[config.mk]
export PLATFORM = asap7
export DESIGN_NAME = svc_uart_tx_arb
export DESIGN_NICKNAME = d
export VERILOG_FILES = /design/src/rtl/svc_uart_tx_arb.sv
export SDC_FILE = /design/constraint.sdc
export NUM_CORES = 1
export LEC_CHECK = 0
export BUFFER_PORTS_ARGS = -buffer_cell BUFx4_ASAP7_75t_R
export CAP_MARGIN = 20
export CORE_UTILIZATION = 40
export CORNER = WC
export DETAILED_ROUTE_END_ITERATION = 6
export PLACE_DENSITY = 0.66
export SLEW_MARGIN = 20
export SYNTH_ARGS = -nofsm -noshare
export SYNTH_HDL_FRONTEND = slang
export SYNTH_SLANG_ARGS = --single-unit
[constraint.sdc]
# times in ps, capacitances in fF
create_clock -name clk -period 1085 [get_ports clk]
set_input_delay 108.5 -clock clk [delete_from_list [all_inputs] [get_ports clk]]
set_output_delay 108.5 -clock clk [all_outputs]
set_load 0.5 [all_outputs]
[src/rtl/svc_uart_tx_arb.sv]
// Line-locking round-robin arbiter in front of the UART TX byte port.
// One holder owns the port until newline, last flag, or idle timeout.
module svc_uart_tx_arb #(
    parameter int NUM_REQ      = 2,
    parameter int LOCK_EOL     = 1,
    parameter int LOCK_TIMEOUT = 1024
) (
    input  logic                       clk,
    input  logic                       rst,
    input  logic [NUM_REQ-1:0]         s_valid,
    input  logic [NUM_REQ*8-1:0]       s_data,
    input  logic [NUM_REQ-1:0]         s_last,
    output logic [NUM_REQ-1:0]         s_ready,
    output logic                       m_valid,
    output logic [7:0]                 m_data,
    input  logic                       m_ready,
    output logic                       gnt_valid,
    output logic [$clog2(NUM_REQ)-1:0] gnt_idx
);
    localparam int IW = $clog2(NUM_REQ);
    localparam int CW = (LOCK_TIMEOUT > 0) ? $clog2(LOCK_TIMEOUT + 1) : 1;
    localparam logic [CW-1:0] CNT_MAX =
        (LOCK_TIMEOUT > 0) ? CW'(LOCK_TIMEOUT - 1) : '0;
    localparam logic [IW-1:0] LAST_IDX = IW'(NUM_REQ - 1);

    typedef enum logic {
        IDLE,
        LOCKED
    } state_e;

    state_e          state_q, state_d;
    logic [IW-1:0]   gnt_q, gnt_d;
    logic [IW-1:0]   rr_q, rr_d;
    logic [CW-1:0]   idle_q, idle_d;
    logic            mv_q, mv_d;
    logic [7:0]      md_q, md_d;

    logic [IW-1:0]   win;
    logic            win_vld;
    logic [IW-1:0]   gnt_next;
    logic [7:0]      hold_byte;
    logic            hold_vld;
    logic            hold_last;
    logic            out_free;
    logic            accept;
    logic            tmo;

    // Scan downward so the lowest offset from rr_q is the final winner.
    always_comb begin
        int j;
        win     = '0;
        win_vld = 1'b0;
        for (int k = NUM_REQ - 1; k >= 0; k--) begin
            j = int'(rr_q) + k;
            if (j >= NUM_REQ) j = j - NUM_REQ;
            if (s_valid[j]) begin
                win     = IW'(j);
                win_vld = 1'b1;
            end
        end
    end

    assign hold_byte = s_data[{gnt_q, 3'b000} +: 8];
    assign hold_vld  = s_valid[gnt_q];
    assign hold_last = s_last[gnt_q];
    assign out_free  = !mv_q || m_ready;
    assign accept    = (state_q == LOCKED) && hold_vld && out_free;
    assign tmo       = (LOCK_TIMEOUT != 0) && !hold_vld && (idle_q == CNT_MAX);
    assign gnt_next  = (gnt_q == LAST_IDX) ? '0 : gnt_q + IW'(1);

    assign s_ready   = ((state_q == LOCKED) && out_free) ?
                       (NUM_REQ'(1) << gnt_q) : '0;
    assign m_valid   = mv_q;
    assign m_data    = md_q;
    assign gnt_valid = (state_q == LOCKED);
    assign gnt_idx   = gnt_q;

    always_comb begin
        state_d = state_q;
        gnt_d   = gnt_q;
        rr_d    = rr_q;
        idle_d  = idle_q;
        mv_d    = mv_q;
        md_d    = md_q;
        if (mv_q && m_ready) mv_d = 1'b0;
        unique case (state_q)
            IDLE: begin
                if (win_vld) begin
                    state_d = LOCKED;
                    gnt_d   = win;
                    idle_d  = '0;
                end
            end
            LOCKED: begin
                if (accept) begin
                    mv_d   = 1'b1;
                    md_d   = hold_byte;
                    idle_d = '0;
                    if (hold_last || (LOCK_EOL != 0 && hold_byte == 8'h0A)) begin
                        state_d = IDLE;
                        rr_d    = gnt_next;
                    end
                end else if (!hold_vld) begin
                    if (tmo) begin
                        state_d = IDLE;
                        rr_d    = gnt_next;
                    end else if (LOCK_TIMEOUT != 0 && idle_q != CNT_MAX) begin
                        idle_d = idle_q + CW'(1);
                    end
                end
            end
            default: state_d = IDLE;
        endcase
    end

    always_ff @(posedge clk) begin
        if (rst) begin
            state_q <= IDLE;
            gnt_q   <= '0;
            rr_q    <= '0;
            idle_q  <= '0;
            mv_q    <= 1'b0;
            md_q    <= 8'h00;
        end else begin
            state_q <= state_d;
            gnt_q   <= gnt_d;
            rr_q    <= rr_d;
            idle_q  <= idle_d;
            mv_q    <= mv_d;
            md_q    <= md_d;
        end
    end
endmodule

==> impl_metrics.ini, run 1 <==
[status]
outcome = finished, final reports clean

[clock_network]
htreeDepth = 1
cts_tree = built
post_cts_resized = 0
clockBufferDepth = 2
clk_pin_slew_ps = 61
root_buffer = BUFx2
clk_latency_ps = 72
numCtsBuffers = 3
hold_buffers = 0
cts.sinks = 23
cts_setup_buffers = 0

[timing]
fin_tns_setup_ps = 0
slew_violations = 0
worst_clock_skew_ps = 6.91
fin_crit_ps = 539
max-slew-margin-rel_pct = 46.6
final-hold-violation-count = 0
fmax_ghz = 1.85
fin_crit_sh_pct = 49.7
rsz0062_at_grt = no
setup_viol = 0
setup_ws_ps = 546
holdWs_ps = 51.9
tightest_slew_ps = 171

[route]
routed_via_density = 6.24
drt-total-wl_um = 390
via_count = 1511
dr.pass1.iters = 2
antenna_left = 0
drt-initial-drc-count = 26
drcViolationCount = 0
wl_per_cell_um = 1.61

[yosys]
synth_comb_area_leader = simple AND/OR/NAND/NOR gates
netlist.area_leader.share_pct = 32.7
synth_compound_area_share_pct = 25.1
synth_area_um2 = 20.5
synth-simple-area-share_pct = 29.4
syn_inst = 170
ys_async_sr_fraction_pct = 0
synth-seq-area-share_pct = 32.7
synthAdderAreaFrac_pct = 0
synth-xor-area-share_pct = 0.782
yosys_register_bits = 23
syn-num-nets = 193
synth.avg_cell_area_um2 = 0.121
synthFlopType = DFFHQNx1
synth_area_leaders = DFFHQNx1 33%, NAND2x1 6.8%, OA211x2 6.8%
yosys.area.top_type = DFFHQNx1
synth_cell_type_count = 31
ys_warn_count = 1

[global_route]
grt_util_all_layers_pct = 5.92
grt_pass1_wl_um = 652
grt_pass1_vias = 1487
overflow = 0
grt_max_degree = 19

[finish]
diodes = 0
fillCellCount = 279
final_nets = 214
syn_to_final_growth_pct = 18.5
drive_gt1_share_pct = 42.1

[floorplanning]
dieHeight_um = 9.16
core-area_um2 = 50.0
io_pins = 36
num_rows = 26
start_util_pct = 41.0
die_x_um = 9.16
die_area_um2 = 83.9

[pwr]
power_density_nw_per_um2 = 1800
vdd_ir_drop_max_v = 0.000528
power_mw = 0.0437
total_leakage_power_nw = 303

[placed_design]
port_buffers = 35
post-place-ws_ps = 594
place_congestion = 0.541
detailed_place_hpwl_um = 306

[critical_path]
cp_top_family = flip-flops
path_class = register to output pin
slowest_delay_ps = 157
worstPathCellList = INVx1 -> AND2x2 -> BUFx4
critPathArrivalTime_ps = 431
worst-path-buf-inv = 2
start_kind = register
cp.required_ps = 977
cp_slowest_cell = DFFHQNx1
end_kind = output pin
worstPathMaxFanout = 17

[flow_run]
drv_cap = 0

[hold_path]
hold_class = input port to register
## cells in the mapped netlist, types with 3 or more instances
master    count
AND2x2       14
OAI21x1       6
OR5x1         3
BUFx3         4
DFFHQNx1     23
OR2x2         4
AO32x1        4
NOR2x1        4
AND3x1        7
NAND2x1      16
BUFx2        13
OA21x2        3
OA211x2      12
OR3x1         4
AO21x1       12
INVx1        20
## cells by family (layout without fill, tap and decap cells)
kind of cell,Yosys count,after routing
AO/OA/AOI/OAI,45,45
XOR/XNOR,1,1
buffers and inverters,39,59
flip-flops,23,23
AND/OR/NAND/NOR,62,62
## where the power goes
part	internal, mW	switching (mW)
logic	0.00710	0.00509
registers	0.0212	0.00117
clock network	0.00293	0.00591
## layout make-up
type,count,area [um^2],area share [%]
Multi-Input combinational cell,108,11.3,46.6
Sequential cell,23,6.71,27.6
Timing Repair Buffer,35,3.57,14.7
Tap cell,52,1.52,6.24
Inverter,20,0.875,3.60
Clock buffer,4,0.292,1.20
## flip-flops by register name (all words and copies together) (netlist names)
name / flops
gnt_idx: 1
gnt_valid: 1
idle_q: 11
m_data: 8
m_valid: 1
rr_q: 1
## worst paths after layout
path / slack [ps] / from / cells past startpoint / end
setup / recovery: 546 / gnt_idx / 3 / s_ready[1]
hold / removal: 52 / rst / 2 / m_valid
setup reg to reg: 590 / gnt_idx / 5 / rr_q
hold reg to reg: 90 / idle_q[10] / 2 / idle_q[10]
## metrics by stage
step	std cells	instance area (um^2)	util, %
floorplan	170	20.5	-
global placement	238	24.0	48.0
detailed placement	238	24.0	48.0
CTS	242	24.3	48.5
global route	242	24.3	48.5
finish	242	24.3	48.5
## per-layer routing
| layer | global-route usage, % | part of all wire, % | vias up | wire, um |
|---|---|---|---|---|
| M1 | - | - | 617 | - |
| M2 | 12.4 | 37 | 782 | 145 |
| M3 | 11.3 | 47 | 85 | 184 |
| M4 | 2.01 | 8.5 | 27 | 33 |
| M5 | 3.25 | 6.9 | 0 | 27 |
| M6 | 0 | 0 | 0 | 0 |
| M7 | 0 | 0 | - | 0 |
## layout by cell type, fill, tap and decap left out, drive strengths merged
| cell | netlist | final |
|---|---|---|
| AND5 | 1 | 1 |
| INV | 20 | 20 |
| AO21 | 12 | 12 |
| OR3 | 4 | 4 |
| DFFHQN | 23 | 23 |
| OA211 | 12 | 12 |
| NOR3 | 1 | 1 |
| AO32 | 4 | 4 |
| OR2 | 6 | 6 |
| AO22 | 3 | 3 |
| AO222 | 1 | 1 |
| AND2 | 14 | 14 |
| BUF | 19 | 39 |
| OA21 | 3 | 3 |
| OR5 | 3 | 3 |
| NOR2 | 4 | 4 |
| AOI21 | 2 | 2 |
| AND3 | 8 | 8 |
| NAND2 | 16 | 16 |
| NAND3 | 2 | 2 |
| OAI21 | 6 | 6 |
| XNOR2 | 1 | 1 |
| OR4 | 3 | 3 |
| AOI221 | 2 | 2 |
Power figures use the tool's default switching activity.
==> run 2, diff against run 1 <==
- ABC_AREA: not set -> 1
- PLACE_DENSITY: 0.66 -> 0.65
- clock period: 1085 -> 525 ps (I/O delays scaled with it)
==> run 2 against run 1 <==
Compared with the run above: die area is 13% higher; first-iteration DRC count is 42% lower; hold slack worse by 42 ps; global-route usage is 0.49 points lower; worst setup slack worse by 490 ps; sequential power is 100% higher; critical path depth is 1 higher; clock skew is 1.7 ps higher; clock-buffer cell count stayed put; final cell count is 27% higher; critical endpoint unchanged; highest routed layer unchanged.
==> impl_metrics.ini, run 2 <==
[clock_network]
cts_tree = built
clk_latency_ps = 76
cts_setup_buffers = 0
post_cts_resized = 0
numCtsBuffers = 3
clockBufferDepth = 2
cts.sinks = 23
htreeDepth = 1
root_buffer = BUFx2
clk_pin_slew_ps = 69
hold_buffers = 0

[finish]
final_nets = 275
multiInputGateArea_um2 = 14.7
fillCellCount = 313
final_cell_mix = 39 x INVx1, 39 x NOR2x1, 35 x BUFx4, 32 x NAND2x1, 22 x DFFHQNx1
fin_util_pct = 50.7
syn_to_final_growth_pct = 22.6
design_area_um2 = 29.4
diodes = 0
largest_reg_flops = 11
top_register = idle_q
seq_area_um2 = 6.72
drive_gt1_share_pct = 29.5
stdcell_count = 307

[floorplanning]
core-area_um2 = 58.0
die_area_um2 = 94.9
io_pins = 36
num_rows = 28
die_x_um = 9.74
start_util_pct = 41.4
dieHeight_um = 9.74

[pwr]
power_density_nw_per_um2 = 3700
total_leakage_power_nw = 347
vdd_ir_drop_max_v = 0.00126
power_mw = 0.109

[placed_design]
dpl_cell_area_um2 = 28.8
placed_cells = 303
place_congestion = 0.506
port_buffers = 35
detailed_place_hpwl_um = 326

[yosys]
netlist.area_leader.share_pct = 28.0
synth-seq-area-share_pct = 28.0
syn_inst = 217
synth_area_leaders = DFFHQNx1 28%, NOR2x1 14%, NAND2x1 12%
yosys_register_bits = 23
yosys.area.top_type = DFFHQNx1
syn-num-nets = 240
ys_warn_count = 1
synthFlopType = DFFHQNx1
synth.avg_cell_area_um2 = 0.111
synth_top_cells_by_count = 39 x INVx1, 39 x NOR2x1, 32 x NAND2x1, 23 x DFFHQNx1, 19 x OA21x2
synth_cell_type_count = 22
synth_area_um2 = 24.0
ys_async_sr_fraction_pct = 0

[route]
drt-total-wl_um = 392
via_count = 1654
antenna_left = 0
wl_per_cell_um = 1.28
dr.pass1.iters = 3
drt-initial-drc-count = 15
drcViolationCount = 0
routed_via_density = 5.39

[critical_path]
worstPathCellList = BUFx3 -> INVx2 -> AND2x2 -> BUFx4
cp.required_ps = 473
cp_slowest_cell = DFFHQNx2
critPathArrivalTime_ps = 418
end_kind = output pin
path_class = register to output pin
start_kind = register
slowest_delay_ps = 111
worstPathMaxFanout = 23

[global_route]
overflow = 0
grt_pass1_wl_um = 683
grt_util_all_layers_pct = 5.43
grt_max_degree = 24
grt_pass1_vias = 1613

[status]
outcome = finished, final reports clean

[timing]
fin_crit_sh_pct = 89.7
worst_clock_skew_ps = 8.57
final-hold-violation-count = 0
max-slew-margin-rel_pct = 57.8
fin_crit_ps = 471
fmax_ghz = 2.12
tightest_slew_ps = 135
rsz0062_at_grt = no
fin_tns_setup_ps = 0
setup_viol = 0
slew_violations = 0

[hold_path]
hold_class = input port to register

[flow_run]
drv_cap = 0
run 2: critical path, delay by kind of cell (launching register included):
| kind | cells | cell delay, ps |
|---|---|---|
| and+or+nand+nor | 1 | 49 |
| buffers and inverters | 3 | 179 |
| DFF | 1 | 111 |
run 2: area by class of cell:
type                       count  share of cell area [%]
timing repair buffer          38                    13.2
clock buffer                   4                    2.23
tap                           56                    5.55
multi-input combinational    145                    50.0
inverter                      41                    6.20
sequential                    23                    22.9
run 2: routing by layer:
metal	wire (um)	share of wire (%)	up-vias	global-route usage, %
M1	-	-	737	-
M2	185	47	828	13.7
M3	158	40	70	8.80
M4	31	7.9	19	1.81
M5	16	4.1	0	2.42
M6	0	0	0	0
M7	0	0	-	0
run 2: path summary, 6_finish.rpt:
kind         startpoint    endpoint  slack [ps]  depth (start not counted)
max             gnt_idx  s_ready[1]          54                          4
min                 rst        rr_q           9                          2
max reg2reg     gnt_idx        rr_q          82                          9
min reg2reg   m_data[1]   m_data[1]          78                          1
run 2: cell families after synthesis:
family | Yosys count | synth area share [%]
DFF | 23 | 28.0
AOI/OAI and AO/OA | 58 | 27.1
xor gates and xnor gates | 2 | 1.34
and+or+nand+nor | 85 | 32.9
buffers and inverters | 49 | 10.8
run 2: metrics by stage:
step                setup slack [ps]  hold WS [ps]
floorplan                        152          65.7
global placement                91.9          79.6
detailed placement              84.4          80.0
CTS                             51.4          7.73
global route                    37.4          7.80
finish                          54.1          9.47
run 2: power by group:
group,leakage [nW],switching (mW),internal (mW)
clock,12.7,0.0134,0.0196
sequential,60.9,0.00143,0.0436
combinational,273,0.0160,0.0144
==> run 3, diff against run 2 <==
- PLACE_DENSITY: 0.65 -> 0.6
==> run 3 against run 2 <==
Compared with the run above: maximum frequency rose by 0.35%; critical path type unchanged; total power fell by 14%; clock skew barely moved; critical endpoint unchanged; sequential share of layout area rose by 0.35 points.
==> impl_metrics.ini, run 3 (synthesized netlist as in run 2, its figures left out) <==
[timing]
final-hold-violation-count = 0
setup_viol = 0
fin_crit_ps = 469
fin_tns_setup_ps = 0
tightest_slew_ps = 132
worst_clock_skew_ps = 8.54
setup_ws_ps = 55.8
fmax_ghz = 2.13
slew_violations = 0
fin_crit_sh_pct = 89.4
rsz0062_at_grt = no
max-slew-margin-rel_pct = 58.9
holdWs_ps = 13.7

[route]
routed_via_density = 5.31
via_count = 1629
wl_per_cell_um = 1.31
dr.pass1.iters = 4
drcViolationCount = 0
drt-initial-drc-count = 27
drt-total-wl_um = 401
antenna_left = 0

[placed_design]
detailed_place_hpwl_um = 331
place_congestion = 0.524
post-place-ws_ps = 82.9
placed_cells = 303
port_buffers = 35

[clock_network]
post_cts_resized = 0
htreeDepth = 1
cts_tree = built
hold_buffers = 0
clk_latency_ps = 73
cts.sinks = 23
numCtsBuffers = 3
cts_setup_buffers = 0
clockBufferDepth = 2
clk_pin_slew_ps = 62
root_buffer = BUFx2

[pwr]
power_density_nw_per_um2 = 3230
vdd_ir_drop_max_v = 0.000858
total_leakage_power_nw = 335

[floorplanning]
die_x_um = 9.74
core-area_um2 = 58.0
io_pins = 36
dieHeight_um = 9.74
die_area_um2 = 94.9
num_rows = 28
start_util_pct = 41.4

[finish]
multiInputGateArea_um2 = 14.7
seq_area_um2 = 6.72
final_nets = 275
largest_reg_flops = 11
diodes = 0
final_cell_mix = 39 x INVx1, 39 x NOR2x1, 35 x BUFx4, 32 x NAND2x1, 22 x DFFHQNx1
syn_to_final_growth_pct = 20.8
fillCellCount = 330
drive_gt1_share_pct = 29.5
stdcell_count = 307
top_register = idle_q

[critical_path]
path_class = register to output pin
regToRegSetupSlack_ps = 71
worstPathCellList = BUFx3 -> INVx2 -> AND2x2 -> BUFx4
cp_slowest_cell = DFFHQNx2
start_kind = register
end_kind = output pin
slowest_delay_ps = 109
worstPathMaxFanout = 23
cp.required_ps = 473
critPathArrivalTime_ps = 417

[global_route]
grt_util_all_layers_pct = 5.49
grt_pass1_wl_um = 695
grt_max_degree = 24
grt_pass1_vias = 1655
overflow = 0

[flow_run]
drv_cap = 0

[status]
outcome = finished, final reports clean

[hold_path]
hold_class = input port to register
[run 3: cell types whose count changed in the layout (fill, tap and decap cells not counted)]
cell / delta
BUFx24: -1
BUFx2: +2
BUFx6f: -1
[run 3: routing by layer]
| layer | wire (um) | GRT usage [%] |
|---|---|---|
| M6 | 0 | 0 |
| M5 | 15 | 2.15 |
| M4 | 22 | 1.94 |
| M3 | 168 | 9.32 |
| M2 | 195 | 13.5 |
| M7 | 0 | 0 |
[run 3: power breakdown]
part           switching (mW)  leakage (nW)  internal (mW)
sequential            0.00143          60.9         0.0436
clock                  0.0121          3.77        0.00606
combinational          0.0159           270         0.0141
[run 3: final cells by class]
class,instances,share of cell area [%]
Sequential cell,23,23.2
Tap cell,56,5.64
Timing Repair Buffer,38,13.1
Inverter,41,6.29
Clock buffer,4,1.01
Multi-Input combinational cell,145,50.7
[run 3: per-stage QoR]
step / power (mW) / cell area [um^2] / util, %
after floorplan: 0.0689 / 24.0 / -
after global placement: 0.0774 / 28.7 / 49.5
after detailed placement: 0.0773 / 28.7 / 49.5
after CTS: 0.0944 / 29.0 / 50.0
after global routing: 0.0970 / 29.0 / 50.0
final: 0.0935 / 29.0 / 50.0
[run 3: path summary, 6_finish.rpt]
path	startpoint	to	depth (start not counted)
setup / recovery	gnt_idx	s_ready[1]	4
hold / removal	rst	gnt_idx	2
setup reg to reg	gnt_idx	rr_q	9
hold reg to reg	m_data[1]	m_data[1]	1
[run 3: critical path, delay by kind of cell, from the launching register on]
kind          cells  cell delay [ps]
buf+inv           3              182
flops             1              109
simple gates      1               50
